--- src/rtl/lsu_pkg.sv ---
// Shared types, funct3 codes, error codes and decode helpers for the RV32I load/store unit.
package lsu_pkg;

    typedef enum logic [2:0] {
        S_IDLE,
        S_REQ0,
        S_WAIT0,
        S_REQ1,
        S_WAIT1,
        S_RESP
    } lsu_state_t;

    localparam logic [2:0] F3_B  = 3'b000;
    localparam logic [2:0] F3_H  = 3'b001;
    localparam logic [2:0] F3_W  = 3'b010;
    localparam logic [2:0] F3_BU = 3'b100;
    localparam logic [2:0] F3_HU = 3'b101;

    localparam logic [1:0] ERR_OK       = 2'b00;
    localparam logic [1:0] ERR_MISALIGN = 2'b01;
    localparam logic [1:0] ERR_TIMEOUT  = 2'b10;
    localparam logic [1:0] ERR_ILLEGAL  = 2'b11;

    // Stores only have SB/SH/SW; loads additionally allow LBU/LHU.
    function automatic logic f3_illegal(input logic store, input logic [2:0] funct3);
        if (store) return funct3[2] || (funct3 == 3'b011);
        return (funct3 == 3'b011) || (funct3[2:1] == 2'b11);
    endfunction

    function automatic logic [2:0] access_size(input logic [2:0] funct3);
        case (funct3[1:0])
            2'b00:   return 3'd1;
            2'b01:   return 3'd2;
            default: return 3'd4;
        endcase
    endfunction

    function automatic logic misaligned(input logic [2:0] funct3, input logic [1:0] addr_lo);
        case (funct3[1:0])
            2'b00:   return 1'b0;
            2'b01:   return addr_lo[0];
            default: return addr_lo != 2'b00;
        endcase
    endfunction

endpackage

--- src/rtl/lsu_lane_align.sv ---
// Combinational lane steering: store data/mask shifted into a two-beat line, load bytes
// extracted from that line and sign/zero-extended.
module lsu_lane_align
    import lsu_pkg::*;
#(
    parameter int DATA_W = 32
) (
    input  logic [$clog2(DATA_W/8)-1:0] offset,
    input  logic [2:0]                  funct3,
    input  logic [31:0]                 wdata,
    input  logic [2*DATA_W-1:0]         rline,
    output logic [2*DATA_W-1:0]         st_line,
    output logic [2*(DATA_W/8)-1:0]     st_mask,
    output logic [31:0]                 ld_data
);

    localparam int LINE_W = 2 * DATA_W;
    localparam int MASK_W = 2 * (DATA_W / 8);

    logic [MASK_W-1:0] size_mask;
    logic [31:0]       ld_word;

    // The line is {beat1, beat0}; a crossing access simply spills into the upper beat.
    always_comb begin
        case (funct3[1:0])
            2'b00:   size_mask = MASK_W'(4'b0001);
            2'b01:   size_mask = MASK_W'(4'b0011);
            default: size_mask = MASK_W'(4'b1111);
        endcase
        st_mask = size_mask << offset;
        st_line = LINE_W'(wdata) << {offset, 3'b000};
        ld_word = 32'(rline >> {offset, 3'b000});
        case (funct3)
            F3_B:    ld_data = {{24{ld_word[7]}}, ld_word[7:0]};
            F3_H:    ld_data = {{16{ld_word[15]}}, ld_word[15:0]};
            F3_BU:   ld_data = {24'b0, ld_word[7:0]};
            F3_HU:   ld_data = {16'b0, ld_word[15:0]};
            F3_W:    ld_data = ld_word;
            default: ld_data = ld_word;
        endcase
    end

endmodule

--- src/rtl/load_store_unit.sv ---
// RV32I load/store unit: valid/ready core side, request/response data bus with per-beat timeout.
// Define LSU_MISALIGN_EN to split misaligned accesses into bus beats instead of reporting err=01.
module load_store_unit
    import lsu_pkg::*;
#(
    parameter int ADDR_W  = 32,
    parameter int DATA_W  = 32,
    parameter int TIMEOUT = 255
) (
    input  logic                  clk,
    input  logic                  rst,
    input  logic                  req_valid,
    output logic                  req_ready,
    input  logic                  req_store,
    input  logic [2:0]            req_funct3,
    input  logic [ADDR_W-1:0]     req_addr,
    input  logic [31:0]           req_wdata,
    output logic                  resp_valid,
    output logic [31:0]           resp_rdata,
    output logic [1:0]            resp_err,
    output logic                  mem_valid,
    input  logic                  mem_ready,
    output logic                  mem_we,
    output logic [ADDR_W-1:0]     mem_addr,
    output logic [DATA_W-1:0]     mem_wdata,
    output logic [DATA_W/8-1:0]   mem_wmask,
    input  logic                  mem_rvalid,
    input  logic [DATA_W-1:0]     mem_rdata
);

    localparam int B     = DATA_W / 8;
    localparam int OFF_W = $clog2(B);

    lsu_state_t          state_q, state_nxt;
    logic [ADDR_W-1:0]   addr_q;
    logic [2:0]          funct3_q;
    logic                store_q;
    logic [31:0]         wdata_q;
    logic                split_q;
    logic [1:0]          err_q;
    logic [2*DATA_W-1:0] rline_q;
    logic [7:0]          cnt_q;

    logic                acc_illegal, acc_misalign, acc_split;
    logic                cnt_at_limit, timeout_hit;
    logic [ADDR_W-1:0]   base_addr;
    logic [2*DATA_W-1:0] st_line;
    logic [2*B-1:0]      st_mask;
    logic [31:0]         ld_data;

    always_comb begin
        acc_illegal = f3_illegal(req_store, req_funct3);
`ifdef LSU_MISALIGN_EN
        acc_misalign = 1'b0;
        acc_split    = (int'(req_addr[OFF_W-1:0]) + int'(access_size(req_funct3))) > B;
`else
        acc_misalign = misaligned(req_funct3, req_addr[1:0]);
        acc_split    = 1'b0;
`endif
    end

    assign cnt_at_limit = (cnt_q == 8'(TIMEOUT - 1));
    assign base_addr    = {addr_q[ADDR_W-1:OFF_W], {OFF_W{1'b0}}};

    always_comb begin
        // NOTE: every signal written here gets a default first, so no path can infer a latch.
        state_nxt   = state_q;
        timeout_hit = 1'b0;
        case (state_q)
            S_IDLE: if (req_valid) state_nxt = (acc_illegal || acc_misalign) ? S_RESP : S_REQ0;
            S_REQ0, S_REQ1: begin
                if (cnt_at_limit) begin
                    timeout_hit = 1'b1;
                    state_nxt   = S_RESP;
                end else if (mem_ready) begin
                    state_nxt = (state_q == S_REQ0) ? S_WAIT0 : S_WAIT1;
                end
            end
            S_WAIT0, S_WAIT1: begin
                if (mem_rvalid) begin
                    state_nxt = (state_q == S_WAIT0 && split_q) ? S_REQ1 : S_RESP;
                end else if (cnt_at_limit) begin
                    timeout_hit = 1'b1;
                    state_nxt   = S_RESP;
                end
            end
            S_RESP:  state_nxt = S_IDLE;
            default: state_nxt = S_IDLE;
        endcase
    end

    always_ff @(posedge clk) begin
        // NOTE: non-blocking assignments so every register here samples pre-edge values.
        if (rst) begin
            state_q  <= S_IDLE;
            addr_q   <= '0;
            funct3_q <= '0;
            store_q  <= 1'b0;
            wdata_q  <= '0;
            split_q  <= 1'b0;
            err_q    <= ERR_OK;
            rline_q  <= '0;
            cnt_q    <= '0;
        end else begin
            state_q <= state_nxt;
            if (state_q == S_IDLE && req_valid) begin
                addr_q   <= req_addr;
                funct3_q <= req_funct3;
                store_q  <= req_store;
                wdata_q  <= req_wdata;
                split_q  <= acc_split;
                err_q    <= acc_illegal ? ERR_ILLEGAL : (acc_misalign ? ERR_MISALIGN : ERR_OK);
                rline_q  <= '0;
            end
            if (state_q == S_WAIT0 && mem_rvalid) rline_q[DATA_W-1:0] <= mem_rdata;
            if (state_q == S_WAIT1 && mem_rvalid) rline_q[2*DATA_W-1:DATA_W] <= mem_rdata;
            if (timeout_hit) err_q <= ERR_TIMEOUT;
            // Beat timer restarts on every entry into a request state.
            if ((state_nxt == S_REQ0 || state_nxt == S_REQ1) && state_nxt != state_q)
                cnt_q <= '0;
            else if (state_q inside {S_REQ0, S_WAIT0, S_REQ1, S_WAIT1})
                cnt_q <= cnt_q + 8'd1;
        end
    end

    lsu_lane_align #(.DATA_W(DATA_W)) u_lane_align (
        .offset  (addr_q[OFF_W-1:0]),
        .funct3  (funct3_q),
        .wdata   (wdata_q),
        .rline   (rline_q),
        .st_line (st_line),
        .st_mask (st_mask),
        .ld_data (ld_data)
    );

    always_comb begin
        req_ready  = (state_q == S_IDLE);
        resp_valid = (state_q == S_RESP);
        resp_err   = resp_valid ? err_q : ERR_OK;
        resp_rdata = (resp_valid && !store_q && err_q == ERR_OK) ? ld_data : 32'b0;
        mem_valid  = (state_q == S_REQ0) || (state_q == S_REQ1);
        mem_we     = mem_valid && store_q;
        mem_addr   = '0;
        mem_wdata  = '0;
        mem_wmask  = '0;
        if (state_q == S_REQ0) begin
            mem_addr = base_addr;
            if (store_q) begin
                mem_wdata = st_line[DATA_W-1:0];
                mem_wmask = st_mask[B-1:0];
            end
        end else if (state_q == S_REQ1) begin
            mem_addr = base_addr + ADDR_W'(B);
            if (store_q) begin
                mem_wdata = st_line[2*DATA_W-1:DATA_W];
                mem_wmask = st_mask[2*B-1:B];
            end
        end
    end

endmodule

--- config.mk ---
export PLATFORM = ihp-sg13g2
export DESIGN_NAME = load_store_unit
export DESIGN_NICKNAME = d
export VERILOG_FILES = /design/src/rtl/lsu_pkg.sv /design/src/rtl/lsu_lane_align.sv /design/src/rtl/load_store_unit.sv
export SDC_FILE = /design/constraint.sdc
export NUM_CORES = 1
export LEC_CHECK = 0
export BUFFER_PORTS_ARGS = -buffer_cell sg13g2_buf_2
export CAP_MARGIN = 40
export CORE_MARGIN = 25
export CORE_UTILIZATION = 50
export CTS_CLUSTER_SIZE = 4
export DETAILED_ROUTE_END_ITERATION = 8
export PLACE_DENSITY = 0.78
export SLEW_MARGIN = 0
export SYNTH_ARGS = -nofsm -noshare
export SYNTH_HDL_FRONTEND = slang
export SYNTH_SLANG_ARGS = --single-unit
--- constraint.sdc ---
create_clock -name clk -period 1.3 [get_ports clk]
set_input_delay 0.13 -clock clk [delete_from_list [all_inputs] [get_ports clk]]
set_output_delay 0.13 -clock clk [all_outputs]
set_load 0.01 [all_outputs]
==> results of run 1 <==
-- sequential cells by signal (all words and copies together) (netlist names) --
name      count
rline_q      56
cnt_q         8
err_q         2
wdata_q      32
addr_q       32
funct3_q      3
store_q       1
state_q       3
-- what timing repair did --
| item | 4_1_cts | 5_1_grt |
|---|---|---|
| endpoints found under the setup margin | 153 | 230 |
| resized for setup | 194 | 344 |
| pin swaps | 51 | 164 |
| hold buffers | 100 | 0 |
| endpoints found under the hold margin | 123 | 0 |
| setup buffers | 56 | 63 |
-- Yosys cell counts (4+ instances only) --
cell	number
a22oi_1	81
nand4_1	10
nand3_1	19
xor2_1	26
mux2_1	33
nand2_1	185
inv_1	14
o21ai_1	35
nor3_1	15
or2_1	4
nand2b_1	4
nor2b_1	9
mux4_1	32
nor2_1	134
dfrbpq_1	137
buf_1	66
and2_1	8
xnor2_1	12
buf_2	22
a21oi_1	104
-- per-stage QoR --
step / setup WS [ns] / TNS, ns / util / instance area [um2]
after floorplan: -0.0134 / -0.0134 / - / 16300
final: -0.580 / -51.47 / 0.899 / 26600
after CTS: -0.455 / -25.21 / 0.807 / 23900
after global placement: -0.102 / -1.76 / 0.646 / 19200
after detailed placement: -0.166 / -4.70 / 0.646 / 19200
after global routing: -0.685 / -65.00 / 0.899 / 26600
-- cell type report --
cell class	count	area, um2	share of cell area
Inverter	15	107	0.00402
Tie cell	139	1010	0.0379
Sequential cell	137	6730	0.252
Clock inverter	9	49.0	0.00184
Timing Repair Buffer	594	8360	0.314
Multi-Input combinational cell	734	8880	0.333
Clock buffer	49	1500	0.0565
-- where the power goes --
part	internal, uW	switching (uW)
Clock	3670	1730
Sequential	6220	297
Combinational	2580	2170
Total	12500	4200
-- worst max-delay path, stage by stage (launching register included) --
cell	delay (ns)
dfrbpq_2	0.18
and2_1	0.10
nand4_1	0.14
buf_2	0.12
buf_2	0.08
nor3_2	0.13
buf_2	0.16
nand3_1	0.14
xor2_1	0.14
nor2_1	0.08
buf_2	0.10
-- metal layers --
metal | vias up | part of all wire | routed length [um] | GRT usage
Metal1 | 4817 | - | - | -
Metal2 | 5596 | 0.47 | 30400 | 0.330
Metal3 | 1211 | 0.37 | 23600 | 0.174
Metal4 | 27 | 0.16 | 10100 | 0.0124
Metal5 | - | 0.0024 | 153 | 0
-- worst paths after layout --
| path | endpoint |
|---|---|
| worst min-delay path | state_q[2] |
| worst min register to register | addr_q[30] |
| worst max-delay path | mem_addr[20] |
| worst max register to register | cnt_q[0] |
-- cells by family (layout without fill, tap and decap cells) --
logic type,after synthesis,in the layout,synth area share
simple gates,406,406,0.209
buf+inv,106,667,0.0526
compound gates,225,225,0.144
other cells,2,139,0.000948
flops,137,137,0.438
xor+xnor,38,38,0.0360
mux,65,65,0.119
==> metrics.txt, run 1 <==
outcome finished, violations left; failing checks max-fanout violations, negative setup slack; power per cell area 626 mW/mm2; Initial DRC Count ~1300; RR Startpoint state_q[2]; final wirelength roughly 64000 um; DRT Pass-1 Iters 5; clock slew seen by the registers of the worst setup and hold paths roughly 0.030 ns; CP max FO 5; TritonCTS clock tree built; hold crit path type primary input to flip-flop; Nets about 1800; most common cell after layout, fill and taps aside buf_2; placed cell count 1427; cts bufs inserted 49; most frequent cells in the layout buf_2 (252), tiehi (137), buf_1 (132); Critical path origin addr_q[13]; GRT Util Overall 0.124; Mean Syn Cell Area about 16 um2; n_taps 0; Min Clock Period, post-route roughly 1.9 ns; warnings from Yosys 1; Final HPWL DP between 30000 and 40000 um; final worst setup slack -0.580 ns; Top FF cell, synth dfrbpq_1; Final Max Tran Viols 0; Starting Density 0.517; Startpoint Class flip-flop; Synth top area share 0.438; leakage around 0.54 uW; Mapped Cells 979; crit share post-route 1.45; R2R depth 12; R2R Setup Slk -0.28 ns; number of diodes 0; H-tree lvl count 5; pin count of the biggest net entering global routing 17; drt drc 0; die height around 230 um; Worst Hold Depth 3; latest clock arrival within the worst-skew pair between 0.3 and 0.4 ns; Synth area leader dfrbpq_1; vias in the first global route around 10000; Hold Startpoint rst; flops & latches, synth about 140; unrepaired setup endpoints after global routing yes; number of antenna violations at the first check in global routing 0; Pwr Total 16700 uW; PortBufs between 200 and 250; area delta synth->final 73.9%; VDD IR max around 13 mV; final setup violating endpoints 233; Rows 45; Req. time, crit path 1.17 ns; mapped cell area around 0.015 mm2; non-filler cells, final roughly 1700; Fillers 642; CTS max path bufs 3; Peak Freq about 530 MHz; top cells by area, synth dfrbpq_1 (44%), nand2_1 (8.8%), mux4_1 (8.0%), nor2_1 (6.3%), a21oi_1 (6.2%); post-route ant nets 0; Seq/Total Area, Yosys 0.438; Setup CP Type flip-flop to output port; core footprint 0.0296 mm2; CTS root buffer buf_8; worst path arrival time approximately 1.8 ns; global-route wire length before repair 73200 um; crit end category output port; pins over their fanout limit 1; Die Wd about 230 um; total gr overflow 0; Maximum Capacitance Violations 0; layout cell share with drive strength beyond 1 0.404; Worst slew margin 0.890; drt via density 6.95; Hold Vio Cnt, Final 0; via count 11700; Ports about 210; Clock Skews 0.0157 ns; clock sinks 137; DIE AREA 0.0506 mm2; GPL Wtd Cong 0.587; minimum hold slack a little over 0.06 ns; Slew @ Worst Pin about 0.28 ns; Distinct cells, synth 37; routed length per instance about 38 um
No activity file was read; power rests on OpenSTA's default activity.
==> inputs of run 2 (changes only) <==
Settings changed: ABC_AREA set to 1, GPL_ROUTABILITY_DRIVEN set to 0.
==> run 2 against run 1 <==
The run still ends with max-fanout violations, negative setup slack unresolved. Sequential share of layout area increased by 0.66 points. Die area increased by 0.16%. Combinational power shrank 22%. Clock power down 0.9%. Power shrank 7.3%. Worst setup slack better by 0.020 ns. Register-to-register slack gained 0.07 ns. Largest cell class is now non-clock buffers. Routed wire length is 7.0% lower. Design area fell by 2.5%.
==> metrics.txt, run 2 <==
outcome finished, violations left; failing checks max-fanout violations, negative setup slack; hold crit path type primary input to flip-flop; CP max FO 3 (-2); Slew @ Worst Pin 0.250 ns (-0.0264 ns); VDD IR max 12.9 mV (+0.71%); Final HPWL DP 34700 um (+6.1%); R2R depth 13 (+1); Mean Syn Cell Area 13.2 um2 (-16%); vias in the first global route 10400 (+3.9%); worst-path cell chain nand2_2 > nor3_2 > nand4_1 > buf_2 > inv_4 > nand3_1 > nor2_2 > nor2_1 > nor3_2 > buf_2; area delta synth->final 69.3%; Die Wd 225 um (about the same); Nets 1950 (+9.9%); TritonCTS clock tree built; Worst slew margin 0.900 (+0.0105); Reg area 0.00673 mm2 (about the same); unrepaired setup endpoints after global routing yes; flops & latches, synth 137 (unchanged); H-tree lvl count 5 (unchanged); CTS max path bufs 3 (unchanged); Synth top area share 0.437 (-0.000891); CP peak stage delay 0.20 ns (+0.02 ns); latest clock arrival within the worst-skew pair 0.38 ns (about the same); number of flip-flops in the largest register 56 (unchanged); Pwr Total 15400 uW (-7.3%); reg2reg end cnt_q[7]; Setup CP Type flip-flop to output port; Clock Skews 0.0112 ns (-0.00449 ns); Starting Density 0.517 (about the same); cts bufs inserted 49 (unchanged); core footprint 0.0297 mm2 (+0.28%); Min Clock Period, post-route 1.86 ns (-0.0203 ns); Ports 211 (unchanged); crit end category output port; main combinational cell family by area after synthesis compound AO/OA/AOI/OAI gates; final worst setup slack -0.560 ns (+0.0203 ns); Fillers 815 (+27%); area of the multi-input gates 0.00791 mm2 (-11%); count leader, synth a21oi_1; total gr overflow 0 (unchanged); xor and xnor area share after synthesis 0.00662 (-0.0294); Maximum Capacitance Violations 0 (unchanged); Hold Vio Cnt, Final 0 (unchanged); n_taps 0 (unchanged); Synth area leader dfrbpq_1; number of antenna violations at the first check in global routing 0 (unchanged); CTS root buffer buf_8; warnings from Yosys 1 (unchanged); top cells by area, synth dfrbpq_1 (44%), a21oi_1 (10%), o21ai_1 (8.3%), nand2_1 (7.1%), nor2_1 (5.2%); power per cell area 594 mW/mm2 (-5.0%); DRT Pass-1 Iters 5 (unchanged); Rows 45 (unchanged); Initial DRC Count 1282 (-3.7%); Final Max Tran Viols 0 (unchanged); crit share post-route 1.43 (-0.0156); mapped cell area 0.0154 mm2 (+0.20%); worst path arrival time 1.73 ns (-0.02 ns); layout cell share with drive strength beyond 1 0.335 (-0.0690); final setup violating endpoints 218 (-6.4%); PortBufs 208 (unchanged); placed cell areas 0.0190 mm2 (-0.56%); Critical path origin addr_q[7]; most frequent cells in the layout buf_2 (253), o21ai_1 (141), tiehi (137); drt via density 6.53 (-6.0%); pins over their fanout limit 1 (unchanged); post-route ant nets 0 (unchanged); critical path's slowest cell dfrbpq_2; mux cell area share after synthesis 0.00827 (-0.110); Distinct cells, synth 32 (-14%); leakage 0.548 uW (+1.4%); complex-gate fraction of the synthesized area 0.234 (+0.0900); number of diodes 0 (unchanged); GRT Util Overall 0.130 (+0.00576); Req. time, crit path 1.17 ns (about the same); Simple-Gate Fraction of Synth Area 0.216 (+0.00678); Commonest cells post-synth a21oi_1 (169), nand2_1 (150), o21ai_1 (141); CP endpoint mem_addr[25]; minimum hold slack 0.0186 ns (-0.0434 ns); Top reg by flops rline_q; RR Startpoint state_q[0]; drt drc 0 (unchanged); clock slew seen by the registers of the worst setup and hold paths 0.03 ns (about the same); routed length per instance 32.3 um (-16%); Top FF cell, synth dfrbpq_1; Peak Freq 538 MHz (+1.1%); Mapped Cells 1163 (+19%); Top Registers rline_q: 56 flops, addr_q: 32 flops, wdata_q: 32 flops; Setup WS pre-CTS -0.121 ns (+0.0458 ns); final wirelength 59800 um (-7.0%); global-route wire length before repair 76000 um (+3.9%); most common cell after layout, fill and taps aside buf_2; R2R Setup Slk -0.21 ns (+0.07 ns); via count 12100 (+3.9%); final instance area 0.0260 mm2 (-2.5%); clock sinks 137 (unchanged); Startpoint Class flip-flop; die height 225 um (about the same); Seq/Total Area, Yosys 0.437 (-0.000891); pin count of the biggest net entering global routing 17 (unchanged); DIE AREA 0.0507 mm2 (+0.16%)
run 2: changes by cell type in the layout (fill, tap and decap cells not counted), moves of 26 or more:
cell and change:
a21oi_1 +80, inv_1 +107, mux2_1 -26, mux4_1 -32
nand2_1 +39, nand2_2 -69, nand2b_1 +42, nor2_1 -29
o21ai_1 +106
run 2: how the worst min path moves through the flow:
| stage | start | endpoint | slack, ns | depth (start not counted) |
|---|---|---|---|---|
| 2_1_floorplan | mem_rdata[0] | rline_q[0] | 0.26 | 2 |
| 3_3_place_gp | wdata_q[20] | wdata_q[20] | 0.29 | 2 |
| 3_5_place_dp | addr_q[15] | addr_q[15] | 0.30 | 2 |
| 4_1_cts | mem_ready | state_q[0] | 0.006 | 4 |
| 5_1_grt | mem_rdata[19] | rline_q[19] | 0.01 | 3 |
| 6_report | mem_rdata[19] | rline_q[19] | 0.02 | 3 |
run 2: kinds of logic (layout without fill, tap and decap cells):
family          Yosys count  count (layout)
mux                       7               7
compound gates          382             382
xor+xnor                  7               7
buf+inv                 222             774
flops                   137             137
other cells               2             139
simple gates            406             406
run 2: per-layer routing:
| metal | GRT usage | up-vias | routed length, um |
|---|---|---|---|
| Metal3 | 0.173 | 1232 | 21500 |
| Metal5 | 0 | - | 146 |
| Metal2 | 0.352 | 5610 | 28500 |
| Metal4 | 0.0169 | 21 | 9690 |
| Metal1 | - | 5237 | - |
run 2: area by class of cell:
class | instances | share of cell area
clock inverters | 9 | 0.00189
clock buffers | 49 | 0.0579
flip-flops and latches | 137 | 0.259
tie cells | 139 | 0.0388
multi-input cells | 802 | 0.304
repair buffers | 577 | 0.305
inverters | 139 | 0.0325
run 2: stage by stage:
stage	util	setup TNS (ns)	std cells
global placement	0.641	-1.43	1593
detailed placement	0.641	-3.39	1593
finish	0.874	-39.44	1852
floorplan	-	0	1300
global route	0.874	-54.87	1852
CTS	0.810	-25.32	1805
run 2: power by group:
part / switching (uW) / internal (uW)
Combinational: 1840 / 1850
Clock: 1680 / 3670
Sequential: 208 / 6200
Total: 3730 / 11700
run 2: worst max-delay path, delay by kind of cell, from the launching register on:
| family | cells | cell delay [ns] |
|---|---|---|
| DFF | 1 | 0.20 |
| and+or+nand+nor | 7 | 0.88 |
| buffers and inverters | 3 | 0.28 |
run 2: repair_timing:
item                       4_1_cts  5_1_grt
hold endpoints to repair       119        0
gates resized for setup        242      223
pin swaps                       57       93
setup endpoints to repair      200      203
setup buffers                   74       68
hold buffers                    98        0
==> inputs of run 3 (changes only) <==
Settings changed: ABC_AREA 1 to unset, CORE_MARGIN 25 to 20, TNS_END_PERCENT set to 20.
==> run 3 against run 2 <==
The flow still finishes with violations (max-fanout violations, negative setup slack). Worst setup slack improved by 0.041 ns. Global-route usage fell by 0.33 points. Count of clock-buffer cells in the layout did not move. Routed wire length fell by 17%. Sequential share of layout area rose by 1.7 points. Largest power group unchanged.
==> metrics.txt, run 3 (same netlist as run 1, synthesis figures left out) <==
most common cell after layout, fill and taps aside buf_2; Peak Freq 550 MHz (+2.3%); setup TNS -30.61 ns (+8.83 ns); crit share post-route 1.40 (-0.0318); routed length per instance 30.7 um (-4.9%); global-route wire length before repair 66800 um (-12%); most frequent cells in the layout buf_2 (258), nand2_1 (137), tiehi (137); CP peak stage delay 0.24 ns (+0.04 ns); area of the multi-input gates 0.00840 mm2 (+6.2%); GRT Util Overall 0.127 (-0.00334); VDD IR max 11.1 mV (-14%); Sequential Power Share 0.423 (+0.008); Setup CP Type flip-flop to output port; Ports 211 (unchanged); n_taps 0 (unchanged); Min Clock Period, post-route 1.82 ns (-0.0413 ns); pin count of the biggest net entering global routing 17 (unchanged); Hold Vio Cnt, Final 0 (unchanged); Die Wd 215 um (-4.5%); TritonCTS clock tree built; Nets 1713 (-12%); Switching Share 0.233 (-0.00837); via count 10100 (-16%); area delta synth->final 59.0%; final wirelength 49600 um (-17%); cts bufs inserted 49 (unchanged); Slew @ Worst Pin 0.245 ns (-0.00477 ns); number of diodes 0 (unchanged); Reg area 0.00673 mm2 (about the same); DIE AREA 0.0462 mm2 (-8.8%); CP top delay family simple AND/OR/NAND/NOR gates; Pwr Total 15300 uW (-1.1%); WL Metal2 25000 um (-12%); layout cell share with drive strength beyond 1 0.327 (-0.00838); WP buf/inv 2 (-1); CTS max path bufs 3 (unchanged); Req. time, crit path 1.17 ns (about the same); Top Registers rline_q: 56 flops, addr_q: 32 flops, wdata_q: 32 flops; H-tree lvl count 5 (unchanged); Worst slew margin 0.902 (+0.00190); Clock Skews 0.0137 ns (+0.00244 ns); worst-path cell chain and4_2 > nand2_2 > nor4_2 > buf_2 > nand4_1 > xor2_1 > nor2_1 > buf_2; latest clock arrival within the worst-skew pair 0.38 ns (about the same); vias in the first global route 9550 (-8.1%); clock sinks 137 (unchanged); Rows 45 (unchanged); Pint 11700 uW (about the same); clock slew seen by the registers of the worst setup and hold paths 0.03 ns (about the same); PortBufs 208 (unchanged); Initial DRC Count 861 (-33%); post-route ant nets 0 (unchanged); P_sw 3560 uW (-4.5%); DRT Pass-1 Iters 5 (unchanged); outcome finished, violations left; Starting Density 0.516 (-0.00104); final worst setup slack -0.518 ns (+0.0413 ns); final setup violating endpoints 157 (-28%); crit end category output port; worst path arrival time 1.69 ns (-0.04 ns); number of flip-flops in the largest register 56 (unchanged); power share of the clock group 0.347 (about the same); failing checks max-fanout violations, negative setup slack; WL Metal3 19300 um (-10%); Fillers 995 (+22%); hold crit path type primary input to flip-flop; total gr overflow 0 (unchanged); core footprint 0.0297 mm2 (unchanged); pins over their fanout limit 1 (unchanged); Startpoint Class flip-flop; Final Max Tran Viols 0 (unchanged); CTS root buffer buf_8; drt drc 0 (unchanged); critical path's slowest cell nor4_2; die height 215 um (-4.5%); Top reg by flops rline_q; Final HPWL DP 30900 um (-11%); CP most frequent cell buf_2; fin util 0.820 (-0.0546); CP max FO 4 (+1); Comb pwr share 0.230 (-0.009); Metal4 routed WL 5220 um (-46%); R2R Setup Slk -0.11 ns (+0.10 ns); Maximum Capacitance Violations 0 (unchanged); power per cell area 627 mW/mm2 (+5.5%); leakage 0.588 uW (+7.3%); unrepaired setup endpoints after global routing yes; drt via density 6.28 (-3.8%); number of antenna violations at the first check in global routing 0 (unchanged)
-- run 3: cell count changes in the layout (fill, tap and decap cells not counted), sizes merged, moves of 10 or more --
cell    before  now
a21oi      169  104
nand3       35   19
nor2       121  135
a22oi       71   81
inv        148   24
buf        528  480
xor2         2   26
nor3        34   18
nand2      156  186
nand2b      46    4
mux2         7   33
o21ai      141   35
mux4         0   32
-- run 3: routing by layer --
layer | track usage | share of wire | up-vias
Metal4 | 0.0158 | 0.11 | 23
Metal5 | 0 | 0.0017 | -
Metal1 | - | - | 4669
Metal3 | 0.184 | 0.39 | 733
Metal2 | 0.325 | 0.50 | 4721
-- run 3: path summary, 6_finish.rpt --
kind,endpoint,cells past startpoint,start
setup reg to reg,wdata_q[16],13,state_q[1]
setup / recovery,mem_addr[23],8,addr_q[4]
hold / removal,state_q[2],4,mem_ready
hold reg to reg,rline_q[2],2,rline_q[2]
-- run 3: layout make-up --
cell class,instances,area share
clock buffers,49,0.0617
clock inverters,9,0.00201
inverters,15,0.00350
multi-input cells,734,0.345
flip-flops and latches,137,0.276
tie cells,139,0.0414
repair buffers,532,0.271
-- run 3: repair_timing --
item / CTS / global route
setup buffers: 27 / 14
pin swaps: 25 / 57
hold buffers: 101 / 0
hold endpoints to repair: 124 / 0
gates resized for setup: 138 / 146
endpoints found under the setup margin: 198 / 225
-- run 3: per-stage QoR --
| step | cell area (um2) | hold WS, ns | instances | worst slack, ns |
|---|---|---|---|---|
| 6_report | 24400 | 0.0848 | 1615 | -0.518 |
| 5_1_grt | 24400 | 0.0751 | 1615 | -0.594 |
| 4_1_cts | 23400 | 0.0476 | 1605 | -0.453 |
| 3_5_place_dp | 19200 | 0.301 | 1420 | -0.235 |
| 3_3_place_gp | 19200 | 0.297 | 1418 | -0.0777 |
| 2_1_floorplan | 16300 | 0.236 | 1116 | -0.0134 |
-- run 3: worst min-delay path: cells and delay by family --
family | cells | cell delay (ns)
buffers and inverters | 1 | 0.08
AND/OR/NAND/NOR | 3 | 0.21
-- run 3: power by group through the flow --
stage / logic, uW / registers, uW / clock network, uW
after floorplan: 1600 / 6400 / 0
after global placement: 2440 / 6480 / 0
after detailed placement: 2490 / 6490 / 0
after CTS: 2980 / 6440 / 5260
after global routing: 3700 / 6490 / 5510
final: 3510 / 6470 / 5300
